### config.mk
export PLATFORM = asap7
export DESIGN_NAME = obuf_mem_rd_stream
export DESIGN_NICKNAME = d
export VERILOG_FILES = /design/src/rtl/obuf_mem_rd_stream.sv
export SDC_FILE = /design/constraint.sdc
export NUM_CORES = 1
export LEC_CHECK = 0
export BUFFER_PORTS_ARGS = -buffer_cell BUFx4_ASAP7_75t_R
export CELL_PAD_IN_SITES_DETAIL_PLACEMENT = 0
export CELL_PAD_IN_SITES_GLOBAL_PLACEMENT = 1
export CORE_ASPECT_RATIO = 1.1
export CORE_UTILIZATION = 49
export CORNER = WC
export CTS_CLUSTER_DIAMETER = 50
export DETAILED_ROUTE_END_ITERATION = 7
export PLACE_DENSITY_LB_ADDON = 0.1
export SLEW_MARGIN = 20
export SYNTH_ARGS = -nofsm -noshare
export SYNTH_HDL_FRONTEND = slang
export SYNTH_SLANG_ARGS = --single-unit
### constraint.sdc
# times in ps, capacitances in fF
create_clock -name clk -period 1090 [get_ports clk]
set_input_delay 54.5 -clock clk [delete_from_list [all_inputs] [get_ports clk]]
set_output_delay 54.5 -clock clk [all_outputs]
set_load 10 [all_outputs]
### src/rtl/obuf_mem_rd_stream.sv
// -----------------------------------------------------------------------------
// obuf_mem_rd_stream
//
// Drains the output buffer toward DDR. A command {base address, word count} is
// accepted in IDLE. The block then issues reads on the obuf memory-side read
// port and returns the words, in address order, on a valid/ready stream. A
// small skid FIFO absorbs the fixed memory read latency. Reads are only issued
// while the FIFO plus the reads still in flight have room, so the FIFO can
// never overflow even when the consumer stalls.
//
// Optional feature (macro OBUF_RD_STALL_CNT_EN):
//   Adds output stall_cycles[31:0]. It counts cycles with rd_valid & !rd_ready
//   while a command is active. It clears on command accept, saturates at
//   all-ones and holds its value after done.
//
// Ports:
//   clk, reset        single clock, synchronous active-high reset
//   cmd_valid/ready   command handshake (ready only in IDLE)
//   cmd_base_addr     first obuf word address
//   cmd_num_words     number of words to read (0 allowed)
//   mem_read_req      obuf read strobe
//   mem_read_addr     obuf read address (wraps modulo 2^ADDR_W)
//   mem_read_data     obuf read data, valid RD_LATENCY cycles after req
//   rd_valid/ready    output stream handshake
//   rd_data, rd_last  stream payload, last marks word num_words-1
//   busy              command active (ISSUE or DRAIN)
//   done              1-cycle completion pulse
//   stall_cycles      (optional) stall counter
// -----------------------------------------------------------------------------
module obuf_mem_rd_stream #(
   parameter int ADDR_W     = 15,
   parameter int DATA_W     = 256,
   parameter int CNT_W      = 16,
   parameter int RD_LATENCY = 1,
   parameter int FIFO_DEPTH = 4
) (
   input  logic              clk,
   input  logic              reset,
   input  logic              cmd_valid,
   output logic              cmd_ready,
   input  logic [ADDR_W-1:0] cmd_base_addr,
   input  logic [CNT_W-1:0]  cmd_num_words,
   output logic              mem_read_req,
   output logic [ADDR_W-1:0] mem_read_addr,
   input  logic [DATA_W-1:0] mem_read_data,
   output logic              rd_valid,
   input  logic              rd_ready,
   output logic [DATA_W-1:0] rd_data,
   output logic              rd_last,
   output logic              busy,
   output logic              done
`ifdef OBUF_RD_STALL_CNT_EN
   ,
   output logic [31:0]       stall_cycles
`endif
);

   localparam int PTR_W  = (FIFO_DEPTH > 1) ? $clog2(FIFO_DEPTH) : 1;
   localparam int FCNT_W = $clog2(FIFO_DEPTH + 1);
   localparam int CR_W   = $clog2(FIFO_DEPTH + RD_LATENCY + 1);

   typedef enum logic [1:0] {IDLE, ISSUE, DRAIN, DONE} state_t;

   state_t              state_reg, state_next;
   logic [ADDR_W-1:0]   addr_reg;
   logic [CNT_W-1:0]    num_words_reg;
   logic [CNT_W-1:0]    issued_reg;
   logic [CNT_W-1:0]    delivered_reg;
   logic [CNT_W-1:0]    last_idx;
   logic [RD_LATENCY-1:0] pipe_reg, pipe_next;
   logic [DATA_W-1:0]   fifo_mem [FIFO_DEPTH];
   logic [PTR_W-1:0]    wr_ptr_reg, rd_ptr_reg;
   logic [FCNT_W-1:0]   fifo_count_reg;
   logic [CR_W-1:0]     inflight, credit_used;
   logic                cmd_accept, fifo_wr, fifo_rd, fifo_empty;

   // ---------------------------------------------------------------- control
   assign cmd_ready     = (state_reg == IDLE);
   assign cmd_accept    = cmd_valid && cmd_ready;
   assign busy          = (state_reg == ISSUE) || (state_reg == DRAIN);
   assign done          = (state_reg == DONE);
   assign last_idx      = num_words_reg - {{(CNT_W-1){1'b0}}, 1'b1};
   assign mem_read_addr = addr_reg;

   // Reads in flight: one bit per outstanding request, shifted toward the
   // cycle in which its data is on mem_read_data.
   assign pipe_next[0] = mem_read_req;
   generate
      for (genvar gi = 1; gi < RD_LATENCY; gi++) begin : g_pipe
         assign pipe_next[gi] = pipe_reg[gi-1];
      end
   endgenerate

   always_comb begin
      inflight = '0;
      for (int i = 0; i < RD_LATENCY; i++) begin
         inflight = inflight + CR_W'(pipe_reg[i]);
      end
   end

   // Credit: every in-flight read already owns a FIFO slot.
   assign credit_used  = CR_W'(fifo_count_reg) + inflight;
   assign mem_read_req = (state_reg == ISSUE) && (credit_used < CR_W'(FIFO_DEPTH));

   // ---------------------------------------------------------------- stream
   assign fifo_wr    = pipe_reg[RD_LATENCY-1];
   assign fifo_empty = (fifo_count_reg == '0);
   assign rd_valid   = !fifo_empty;
   assign fifo_rd    = rd_valid && rd_ready;
   // Forced to zero when empty so the output is clean after reset/flush.
   assign rd_data    = fifo_empty ? '0 : fifo_mem[rd_ptr_reg];
   assign rd_last    = rd_valid && (delivered_reg == last_idx);

   always_comb begin
      state_next = state_reg;
      case (state_reg)
         IDLE:  if (cmd_accept) state_next = (cmd_num_words != '0) ? ISSUE : DONE;
         ISSUE: if (mem_read_req && (issued_reg == last_idx)) state_next = DRAIN;
         DRAIN: if (fifo_rd && rd_last) state_next = DONE;
         DONE:  state_next = IDLE;
         default: state_next = IDLE;
      endcase
   end

   always_ff @(posedge clk) begin
      if (reset) begin
         state_reg      <= IDLE;
         addr_reg       <= '0;
         num_words_reg  <= '0;
         issued_reg     <= '0;
         delivered_reg  <= '0;
         pipe_reg       <= '0;
         wr_ptr_reg     <= '0;
         rd_ptr_reg     <= '0;
         fifo_count_reg <= '0;
      end else begin
         state_reg <= state_next;
         pipe_reg  <= pipe_next;
         if (cmd_accept) begin
            addr_reg      <= cmd_base_addr;
            num_words_reg <= cmd_num_words;
            issued_reg    <= '0;
            delivered_reg <= '0;
         end else begin
            if (mem_read_req) begin
               addr_reg   <= addr_reg + {{(ADDR_W-1){1'b0}}, 1'b1};
               issued_reg <= issued_reg + {{(CNT_W-1){1'b0}}, 1'b1};
            end
            if (fifo_rd) begin
               delivered_reg <= delivered_reg + {{(CNT_W-1){1'b0}}, 1'b1};
            end
         end
         if (fifo_wr) wr_ptr_reg <= wr_ptr_reg + {{(PTR_W-1){1'b0}}, 1'b1};
         if (fifo_rd) rd_ptr_reg <= rd_ptr_reg + {{(PTR_W-1){1'b0}}, 1'b1};
         case ({fifo_wr, fifo_rd})
            2'b10:   fifo_count_reg <= fifo_count_reg + {{(FCNT_W-1){1'b0}}, 1'b1};
            2'b01:   fifo_count_reg <= fifo_count_reg - {{(FCNT_W-1){1'b0}}, 1'b1};
            default: fifo_count_reg <= fifo_count_reg;
         endcase
      end
   end

   // Storage has no reset; validity is tracked by the pointers and count.
   always_ff @(posedge clk) begin
      if (fifo_wr) fifo_mem[wr_ptr_reg] <= mem_read_data;
   end

   // The credit rule makes a write into a full FIFO without a read impossible.
   always_ff @(posedge clk) begin
      if (!reset) begin
         assert (!(fifo_wr && !fifo_rd && (fifo_count_reg == FCNT_W'(FIFO_DEPTH))));
      end
   end

`ifdef OBUF_RD_STALL_CNT_EN
   logic [31:0] stall_cnt_reg;

   always_ff @(posedge clk) begin
      if (reset) begin
         stall_cnt_reg <= '0;
      end else if (cmd_accept) begin
         stall_cnt_reg <= '0;
      end else if (busy && rd_valid && !rd_ready && (stall_cnt_reg != 32'hFFFF_FFFF)) begin
         stall_cnt_reg <= stall_cnt_reg + 32'd1;
      end
   end

   assign stall_cycles = stall_cnt_reg;
`endif

endmodule

==> results of run 1 <==
worst max-delay path: stages, from the launching register on:
cell	delay [ps]
DFFHQNx1_ASAP7_75t_R	110
AND3x1_ASAP7_75t_R	61
INVx4_ASAP7_75t_R	96
BUFx3_ASAP7_75t_R	113
BUFx2_ASAP7_75t_R	140
OA21x2_ASAP7_75t_R	65
BUFx4_ASAP7_75t_R	53
cells in the mapped netlist (all sizes together), types with 29 or more instances:
master	number
DFFHQN	1099
OA21	281
NAND2	549
XNOR2	34
AO21	1040
OA211	538
INV	572
AND2	42
BUF	483
AND3	54
NOR2	1056
OR3	29
metal layers:
layer / wire (µm) / GRT usage (%)
M2: 7120 / 29.9
M3: 7590 / 22.6
M4: 1860 / 3.86
M5: 368 / 1.67
M6: 0 / 0
M7: 0 / 0
cell type report:
type / instances / area share (%)
clock buffers: 101 / 3.04
clock inverters: 14 / 0.197
well taps: 376 / 1.23
inverters: 572 / 2.81
flip-flops and latches: 1099 / 35.9
repair buffers: 1778 / 16.9
multi-input cells: 3774 / 40.0
logic make-up after synthesis:
| group | count (synthesis) | synth area share [%] |
|---|---|---|
| compound gates | 1909 | 25.6 |
| xor+xnor | 54 | 1.17 |
| buf+inv | 1055 | 8.17 |
| flops | 1099 | 43.4 |
| simple gates | 1811 | 21.6 |
report_power, final:
group	total, W	switching, W	internal [W]	leakage, nW
registers	0.00163	0.000209	0.00142	2990
clock network	0.000756	0.000335	0.000420	607
logic	0.00173	0.000849	0.000874	9080
worst paths after layout:
path,cells past startpoint,slack (ps),startpoint,endpoint
hold / removal,5,19,mem_read_data[242],fifo_mem[2][242]
setup / recovery,6,193,fifo_count_reg[0],rd_data[155]
setup reg to reg,7,440,fifo_wr,issued_reg[15]
hold reg to reg,2,100,rd_ptr_reg[0],flop
through the flow:
step | cell area, µm² | total power (W) | hold slack (ps)
6_report | 894 | 0.00412 | 18.6
5_1_grt | 894 | 0.00425 | 3.90
4_1_cts | 891 | 0.00413 | 2.81
3_5_place_dp | 780 | 0.00329 | 101
3_3_place_gp | 780 | 0.00329 | 100
2_1_floorplan | 738 | 0.00298 | 65.6
timing repair:
item / in CTS / in global routing
setup buffers: 0 / 0
hold buffers: 1113 / 0
hold endpoints to repair: 1063 / 0
==> reports/summary.md, run 1 <==
* **clock buffer depth** 3
* **total power divided by cell area** 4610 nW/µm²
* **fraction of final layout cells sized beyond drive strength 1** 38.7%
* **final-layout fill cell count** 8311
* **share of the yosys chip area belonging to registers** 43.4%
* **final number of max-transition violations** 0
* **Worst EP required** 1036 ps
* **TritonRoute pass-1 iters** 4
* **final setup violating endpoints** 0
* **run status** complete, no violations
* **number of resized instances in the post-cts repair step** 0
* **slew at the pin closest to its max-slew limit** 273 ps
* **Die Outline Area** 1670 µm²
* **number of global-route vias before repair** 49705
* **WL per Instance** 2.20 µm
* **Worst EP arrival** 843 ps
* **CTS sink count** 1099
* **Cell Count Post-Placement** 6474
* **Final Hold Viols** 0
* **post-synthesis average cell area** 0.125 µm²
* **Syn-to-layout area delta** 21.1%
* **most used flip-flop cell after synthesis** DFFHQNx1_ASAP7_75t_R
* **number of flip-flops under the largest register name** 1024
* **Reg clk slew, reported paths** 33 ps
* **Critical Path Fanout Max** 57
* **asr flop ratio synth** 0%
* **count of yosys warnings during synthesis** 1
* **number of register bits inferred by synthesis** 1099
* **FF/Latch Area** 321 µm²
* **post-route setup slack** 193 ps
* **GRT overflow** 0
* **source-to-sink clock delay at the later pin of the worst-skew pair** 164 ps
* **cell types with the largest area share after synthesis** DFFHQNx1_ASAP7_75t_R 43%, NOR2x1_ASAP7_75t_R 13%, AO21x1_ASAP7_75t_R 12%
* **Vias per Instance** 7.05
* **Maximum Capacitance Violations** 0
* **endpoint kind of the worst setup timing path** primary output
* **clock buffers created by TritonCTS** 61
* **number of distinct library cells after synthesis** 34
* **Total Routed Length** 16900 µm
* **area fraction of the dominant cell type after synthesis** 43.4%
* **core area** 1500 µm²
* **Final HPWL DP** 10800 µm
* **CTS Root Buffer Type** BUFx8_ASAP7_75t_R
* **area taken by multi-input logic gates** 357 µm²
* **share of the cycle needed by the critical path after routing** 82.3%
* **Pleak** 12700 nW
* **pin count of the biggest net entering global routing** 95
* **Die Wd** 39.0 µm
* **commonest cells after routing, fill and taps aside** 1154 x BUFx2_ASAP7_75t_R, 1097 x DFFHQNx1_ASAP7_75t_R, 1056 x NOR2x1_ASAP7_75t_R, 1040 x AO21x1_ASAP7_75t_R, 569 x INVx1_ASAP7_75t_R
* **height of the chip** 42.7 µm
* **Net Count, Synth** 6219
* **clock tree from TritonCTS** done
* **Layout Skew** 21.6 ps
* **IO Count** 568
* **most frequent standard cell in the layout excluding fill and tap cells** BUFx2_ASAP7_75t_R
* **placer's final routability congestion estimate** 0.563
* **cell count after synthesis** 5928
* **count of buffers from port buffering** 567
* **Hold WC Path Type** in2reg
* **Layout Nets** 7577
* **wire length of the first global-routing pass** 26000 µm
* **Post-Route Utilization** 59.8%
* **Initial DRC Count** 1262
* **Syn Std Cell Area** 738 µm²
* **number of placement rows** 150
* **kind of launch point of the worst setup path** flop
* **worst IR drop on VDD** 2.83 mV
* **Final min period** 897 ps
* **post-route antenna net violation count** 0
* **Worst slew margin** 14.5%
* **library cell occupying the most area in the post-synthesis netlist** DFFHQNx1_ASAP7_75t_R
* **setup repair after global routing missed its margin** no
* **setup TNS** 0 ps
* **Layout Cells excl Fill** 7714
* **crit path kind** reg2out
* **most flop-heavy register** fifo_mem
* **H-Tree Depth** 2
* **top achievable clock speed** 1110 MHz
* **pre-CTS setup slack** 319 ps
* **number of antenna cells inserted** 0
* **count of unresolved DRC violations after routing** 0
* **total vias in the final route** 54347
* **Initial Utilization** 49.3%
* **GRT Util Overall** 11.8%
Power figures use the tool's default switching activity.
==> run 2, diff against run 1 <==
--- a/config.mk
+++ b/config.mk
@@ -9,7 +9,7 @@
 export CELL_PAD_IN_SITES_DETAIL_PLACEMENT = 0
 export CELL_PAD_IN_SITES_GLOBAL_PLACEMENT = 1
 export CORE_ASPECT_RATIO = 1.1
-export CORE_UTILIZATION = 49
+export CORE_UTILIZATION = 43
 export CORNER = WC
 export CTS_CLUSTER_DIAMETER = 50
 export DETAILED_ROUTE_END_ITERATION = 7
==> constraint.sdc (replaced) <==
# times in ps, capacitances in fF
create_clock -name clk -period 810 [get_ports clk]
set_input_delay 40.5 -clock clk [delete_from_list [all_inputs] [get_ports clk]]
set_output_delay 40.5 -clock clk [all_outputs]
set_load 10 [all_outputs]
==> reports/summary.md, run 2 (same netlist as run 1, synthesis figures left out) <==
* **run status** complete, no violations
* **pre-CTS setup slack** 178 ps
* **Pleak** 12700 nW
* **placer's final routability congestion estimate** 0.555
* **post-route setup slack** 31.6 ps
* **Vias per Instance** 6.96
* **startpoint of the worst hold path** mem_read_data[42]
* **final number of max-transition violations** 0
* **Detail Route M3 WL** 8210 µm
* **fraction of final layout cells sized beyond drive strength 1** 38.0%
* **core area** 1710 µm²
* **slew at the pin closest to its max-slew limit** 271 ps
* **Final Hold Viols** 0
* **most flop-heavy register** fifo_mem
* **reg-to-reg endpoint** issued_reg[15]
* **number of flip-flops under the largest register name** 1024
* **TritonRoute pass-1 iters** 4
* **Critical Path Slowest Stage Cell** DFFHQNx1_ASAP7_75t_R
* **number of placement rows** 160
* **WL per Instance** 2.24 µm
* **number of hold-repair buffers added at the cts stage** 992
* **number of global-route vias before repair** 49366
* **CTS Root Buffer Type** BUFx16f_ASAP7_75t_R
* **setup TNS** 0 ps
* **detailed-routing wirelength on M2** 7140 µm
* **Syn-to-layout area delta** 21.2%
* **kind of launch point of the worst setup path** flop
* **Worst EP required** 770 ps
* **endpoint kind of the worst setup timing path** primary output
* **clock buffer depth** 3
* **Final HPWL DP** 11000 µm
* **Worst EP arrival** 738 ps
* **number of antenna cells inserted** 0
* **number of resized instances in the post-cts repair step** 0
* **M4 wire length** 1310 µm
* **cell depth of the worst min-delay path** 4
* **summed area of non-filler cells in the final layout** 895 µm²
* **Layout Skew** 13.5 ps
* **count of buffers from port buffering** 567
* **Die Outline Area** 1890 µm²
* **source-to-sink clock delay at the later pin of the worst-skew pair** 134 ps
* **setup repair after global routing missed its margin** no
* **worst IR drop on VDD** 2.61 mV
* **wire length of the first global-routing pass** 26200 µm
* **Die Wd** 41.5 µm
* **Hold WC Path Type** in2reg
* **pin count of the biggest net entering global routing** 92
* **total vias in the final route** 53258
* **IO Count** 568
* **standard cell area after detailed placement** 785 µm²
* **height of the chip** 45.5 µm
* **hold endpoint** fifo_mem[1][42]
* **longest individual stage delay on the worst path** 128 ps
* **Critical Path Fanout Max** 10
* **Worst slew margin** 15.3%
* **Final min period** 778 ps
* **Maximum Capacitance Violations** 0
* **Worst path most repeated cell** AND5x1_ASAP7_75t_R
* **count of unresolved DRC violations after routing** 0
* **most frequent standard cell in the layout excluding fill and tap cells** DFFHQNx1_ASAP7_75t_R
* **crit path kind** reg2out
* **top achievable clock speed** 1280 MHz
* **number of cells on the worst reg-to-reg path** 7
* **Initial DRC Count** 1225
* **total power divided by cell area** 6350 nW/µm²
* **Reg clk slew, reported paths** 23 ps
* **clock buffers created by TritonCTS** 61
* **final setup violating endpoints** 0
* **GRT Util Overall** 10.6%
* **reg-to-reg slack, setup** 179 ps
* **clock tree from TritonCTS** done
* **CTS sink count** 1099
* **CP Cell Sequence** AND3x1 > AND5x1 > XNOR2x2 > OA211x2 > NOR2x1 > AND5x1 > AND4x1 > BUFx4
* **Total Routed Length** 17200 µm
* **worst reg2reg path startpoint** fifo_wr
* **Layout Nets** 7488
* **Initial Utilization** 43.3%
* **share of the cycle needed by the critical path after routing** 96.1%
* **post-route antenna net violation count** 0
* **commonest cells after routing, fill and taps aside** 1097 x DFFHQNx1_ASAP7_75t_R, 1057 x BUFx2_ASAP7_75t_R, 1056 x NOR2x1_ASAP7_75t_R, 1040 x AO21x1_ASAP7_75t_R, 569 x INVx1_ASAP7_75t_R
* **H-Tree Depth** 2
* **total design power** 0.00568 W
* **number of post-CTS setup repair buffers** 0
* **GRT overflow** 0
## run 2: cell count changes in the layout (fill, tap and decap cells not counted), moves of 5 or more
cell	before	now
BUFx10_ASAP7_75t_R	17	9
BUFx16f_ASAP7_75t_R	63	10
BUFx2_ASAP7_75t_R	1154	1057
BUFx24_ASAP7_75t_R	8	65
BUFx6f_ASAP7_75t_R	18	32
BUFx8_ASAP7_75t_R	5	0
## run 2: worst max path at each step
stage / endpoint / start / slack [ps] / cells past startpoint
after CTS: rd_last / num_words_reg[2] / 15 / 8
after detailed placement: rd_last / num_words_reg[2] / 178 / 8
final: rd_last / num_words_reg[2] / 32 / 8
after global routing: rd_last / num_words_reg[2] / 4 / 8
after floorplan: rd_last / num_words_reg[2] / 217 / 8
after global placement: rd_last / num_words_reg[2] / 177 / 8
## run 2: routing by layer
metal / global-route usage, % / part of all wire [%]
M2: 25.1 / 42
M4: 2.82 / 7.6
M7: 0 / 0
M3: 21.9 / 48
M5: 2.01 / 2.9
M6: 0 / 0
## run 2: cell type report
cell class,instances,area (µm²)
Fill cell,9244,811
Multi-Input combinational cell,3774,357
Sequential cell,1099,321
Timing Repair Buffer,1689,146
Clock buffer,101,33.0
Inverter,572,25.1
Tap cell,401,11.7
Clock inverter,15,1.63
## run 2: per-stage QoR
step                      util (%)  cells  hold WS [ps]
after floorplan                  -   5928          51.6
after global placement        46.0   6535          90.3
after detailed placement      46.0   6535          90.7
after CTS                     52.3   7643        0.0911
after global routing          52.5   7651          1.75
final                         52.5   7651          13.7
## run 2: report_power, final
part / leakage, nW / switching, W / internal (W) / total (W)
combinational: 9000 / 0.00114 / 0.00117 / 0.00232
sequential: 2990 / 0.000275 / 0.00191 / 0.00219
clock: 748 / 0.000453 / 0.000716 / 0.00117
total: 12700 / 0.00187 / 0.00380 / 0.00568
## run 2: critical path: cells and delay by family, from the launching register on
kind            cells  cell delay, ps
compound gates      1              54
flops               1             128
xor+xnor            1              65
buf+inv             1              54
simple gates        5             301
==> run 3, diff against run 2 <==
--- a/config.mk
+++ b/config.mk
@@ -9,7 +9,7 @@
 export CELL_PAD_IN_SITES_DETAIL_PLACEMENT = 0
 export CELL_PAD_IN_SITES_GLOBAL_PLACEMENT = 1
 export CORE_ASPECT_RATIO = 1.1
-export CORE_UTILIZATION = 43
+export CORE_UTILIZATION = 47
 export CORNER = WC
 export CTS_CLUSTER_DIAMETER = 50
 export DETAILED_ROUTE_END_ITERATION = 7
==> constraint.sdc (replaced) <==
# times in ps, capacitances in fF
create_clock -name clk -period 980 [get_ports clk]
set_input_delay 49 -clock clk [delete_from_list [all_inputs] [get_ports clk]]
set_output_delay 49 -clock clk [all_outputs]
set_load 10 [all_outputs]
==> reports/summary.md, run 3 (same netlist as run 1, synthesis figures left out) <==
* **run status** complete, no violations
* **Switching Share** 34.2%
* **final setup violating endpoints** 0
* **most flop-heavy register** fifo_mem
* **Layout Skew** 19.3 ps
* **Hold WC Path Type** in2reg
* **number of placement rows** 153
* **reg-to-reg slack, setup** 334 ps
* **number of post-CTS setup repair buffers** 0
* **setup TNS** 0 ps
* **M4 track demand over resource** 2.95%
* **post-route setup slack** 128 ps
* **clock buffer depth** 3
* **TritonRoute pass-1 iters** 4
* **Layout Nets** 7623
* **worst IR drop on VDD** 2.91 mV
* **WL per Instance** 2.24 µm
* **Clk network pwr share** 17.2%
* **setup repair after global routing missed its margin** no
* **placer's final routability congestion estimate** 0.581
* **total design power** 0.00452 W
* **standard cell area after detailed placement** 782 µm²
* **H-Tree Depth** 2
* **total power divided by cell area** 5060 nW/µm²
* **Syn-to-layout area delta** 21.1%
* **longest individual stage delay on the worst path** 155 ps
* **pin count of the biggest net entering global routing** 87
* **dominant delay contributor by cell family on the critical path** simple AND/OR/NAND/NOR gates
* **net switching power figure** 0.00155 W
* **total vias in the final route** 54477
* **internal power contribution** 0.00297 W
* **Die Wd** 39.8 µm
* **number of flip-flops under the largest register name** 1024
* **most frequent standard cell in the layout excluding fill and tap cells** BUFx2_ASAP7_75t_R
* **detailed-routing wirelength on M2** 7260 µm
* **final number of max-transition violations** 0
* **wire length of the first global-routing pass** 26500 µm
* **Final Hold Viols** 0
* **Worst slew margin** 18.9%
* **CP Buf/Inv Count** 1
* **Vias per Instance** 7.02
* **kind of launch point of the worst setup path** flop
* **height of the chip** 43.6 µm
* **hold endpoint** fifo_mem[1][137]
* **Detail Route M3 WL** 8080 µm
* **count of unresolved DRC violations after routing** 0
* **reg-to-reg endpoint** fifo_mem[3][163]
* **Final HPWL DP** 11400 µm
* **Worst path most repeated cell** AND5x1_ASAP7_75t_R
* **post-route antenna net violation count** 0
* **slew at the pin closest to its max-slew limit** 259 ps
* **Total Routed Length** 17400 µm
* **CTS sink count** 1099
* **Combinational Power Share** 42.7%
* **Reg clk slew, reported paths** 26 ps
* **crit path kind** reg2out
* **GRT Util Overall** 11.7%
* **Pleak** 12700 nW
* **Critical Path Slowest Stage Cell** DFFHQNx1_ASAP7_75t_R
* **M4 wire length** 1620 µm
* **core area** 1560 µm²
* **worst reg2reg path startpoint** fifo_wr
* **M3 track utilization from global routing** 23.2%
* **Initial DRC Count** 1225
* **Critical Path Fanout Max** 14
* **summed area of non-filler cells in the final layout** 894 µm²
* **CP Cell Sequence** AND3x1 > AND5x1 > XNOR2x2 > OA211x2 > NOR2x1 > AND5x1 > AND4x1 > BUFx4
* **Worst EP required** 931 ps
* **Maximum Capacitance Violations** 0
* **clock buffers created by TritonCTS** 61
* **most utilized layer in the global route result** M2
* **pre-CTS setup slack** 309 ps
* **Final min period** 852 ps
* **count of buffers from port buffering** 567
* **IO Count** 568
* **fraction of final layout cells sized beyond drive strength 1** 39.1%
* **Worst EP arrival** 803 ps
* **commonest cells after routing, fill and taps aside** 1209 x BUFx2_ASAP7_75t_R, 1097 x DFFHQNx1_ASAP7_75t_R, 1056 x NOR2x1_ASAP7_75t_R, 1040 x AO21x1_ASAP7_75t_R, 569 x INVx1_ASAP7_75t_R
* **portion of total power attributed to sequential cells** 40.1%
* **top achievable clock speed** 1170 MHz
* **clock tree from TritonCTS** done
* **CTS Root Buffer Type** BUFx8_ASAP7_75t_R
* **share of the cycle needed by the critical path after routing** 86.9%
* **Die Outline Area** 1730 µm²
* **cell depth of the worst min-delay path** 5
* **startpoint of the worst hold path** mem_read_data[137]
* **endpoint kind of the worst setup timing path** primary output
* **Post-Route Utilization** 57.3%
* **source-to-sink clock delay at the later pin of the worst-skew pair** 162 ps
* **number of cells on the worst reg-to-reg path** 6
* **GRT overflow** 0
* **global-route track usage on M2** 29.1%
* **number of global-route vias before repair** 49959
* **Initial Utilization** 47.3%
* **number of antenna cells inserted** 0
run 3: changes by cell type in the layout (fill, tap and decap cells not counted), sizes merged:
cell / before / now
BUF: 1790 / 1924
INV: 586 / 583
run 3: metal layers:
layer	share of wire (%)	vias to the layer above
M7	0	-
M6	0	0
M5	2.6	0
M4	9.3	406
M3	46	2503
M2	42	29278
M1	-	22290
run 3: tightest hold or removal path, delay by kind of cell:
family          cells  cell delay, ps
buf+inv             4             118
compound gates      1              32
run 3: worst max path at each step:
stage / cells past startpoint / endpoint / slack (ps) / start
3_5_place_dp: 8 / rd_last / 309 / num_words_reg[0]
5_1_grt: 8 / rd_last / 96 / num_words_reg[0]
6_report: 8 / rd_last / 128 / num_words_reg[0]
4_1_cts: 8 / rd_last / 112 / num_words_reg[0]
2_1_floorplan: 8 / rd_last / 378 / num_words_reg[2]
3_3_place_gp: 8 / rd_last / 310 / num_words_reg[0]
run 3: cell type report:
class	instances	area (µm²)
clock buffers	100	24.5
clock inverters	12	1.34
fillers	8581	665
inverters	572	25.1
multi-input cells	3774	357
flip-flops and latches	1099	321
well taps	383	11.2
repair buffers	1824	154
run 3: power groups by stage:
| stage | clock network (W) | registers (W) | logic, W |
|---|---|---|---|
| floorplan | 0 | 0.00183 | 0.00149 |
| global route | 0.000820 | 0.00183 | 0.00201 |
| CTS | 0.000787 | 0.00182 | 0.00193 |
| finish | 0.000776 | 0.00182 | 0.00193 |
| detailed placement | 0 | 0.00185 | 0.00181 |
| global placement | 0 | 0.00185 | 0.00181 |
run 3: through the flow:
| stage | hold slack, ps | instances |
|---|---|---|
| 2_1_floorplan | 60.1 | 5928 |
| 3_3_place_gp | 98.8 | 6495 |
| 3_5_place_dp | 99.1 | 6499 |
| 4_1_cts | 0.0183 | 7753 |
| 5_1_grt | 0.346 | 7764 |
| 6_report | 13.9 | 7764 |
run 3: timing repair:
item,in CTS,in global routing
resized for setup,0,0
hold buffers,1142,3
endpoints found under the hold margin,1067,3
setup endpoints to repair,0,0
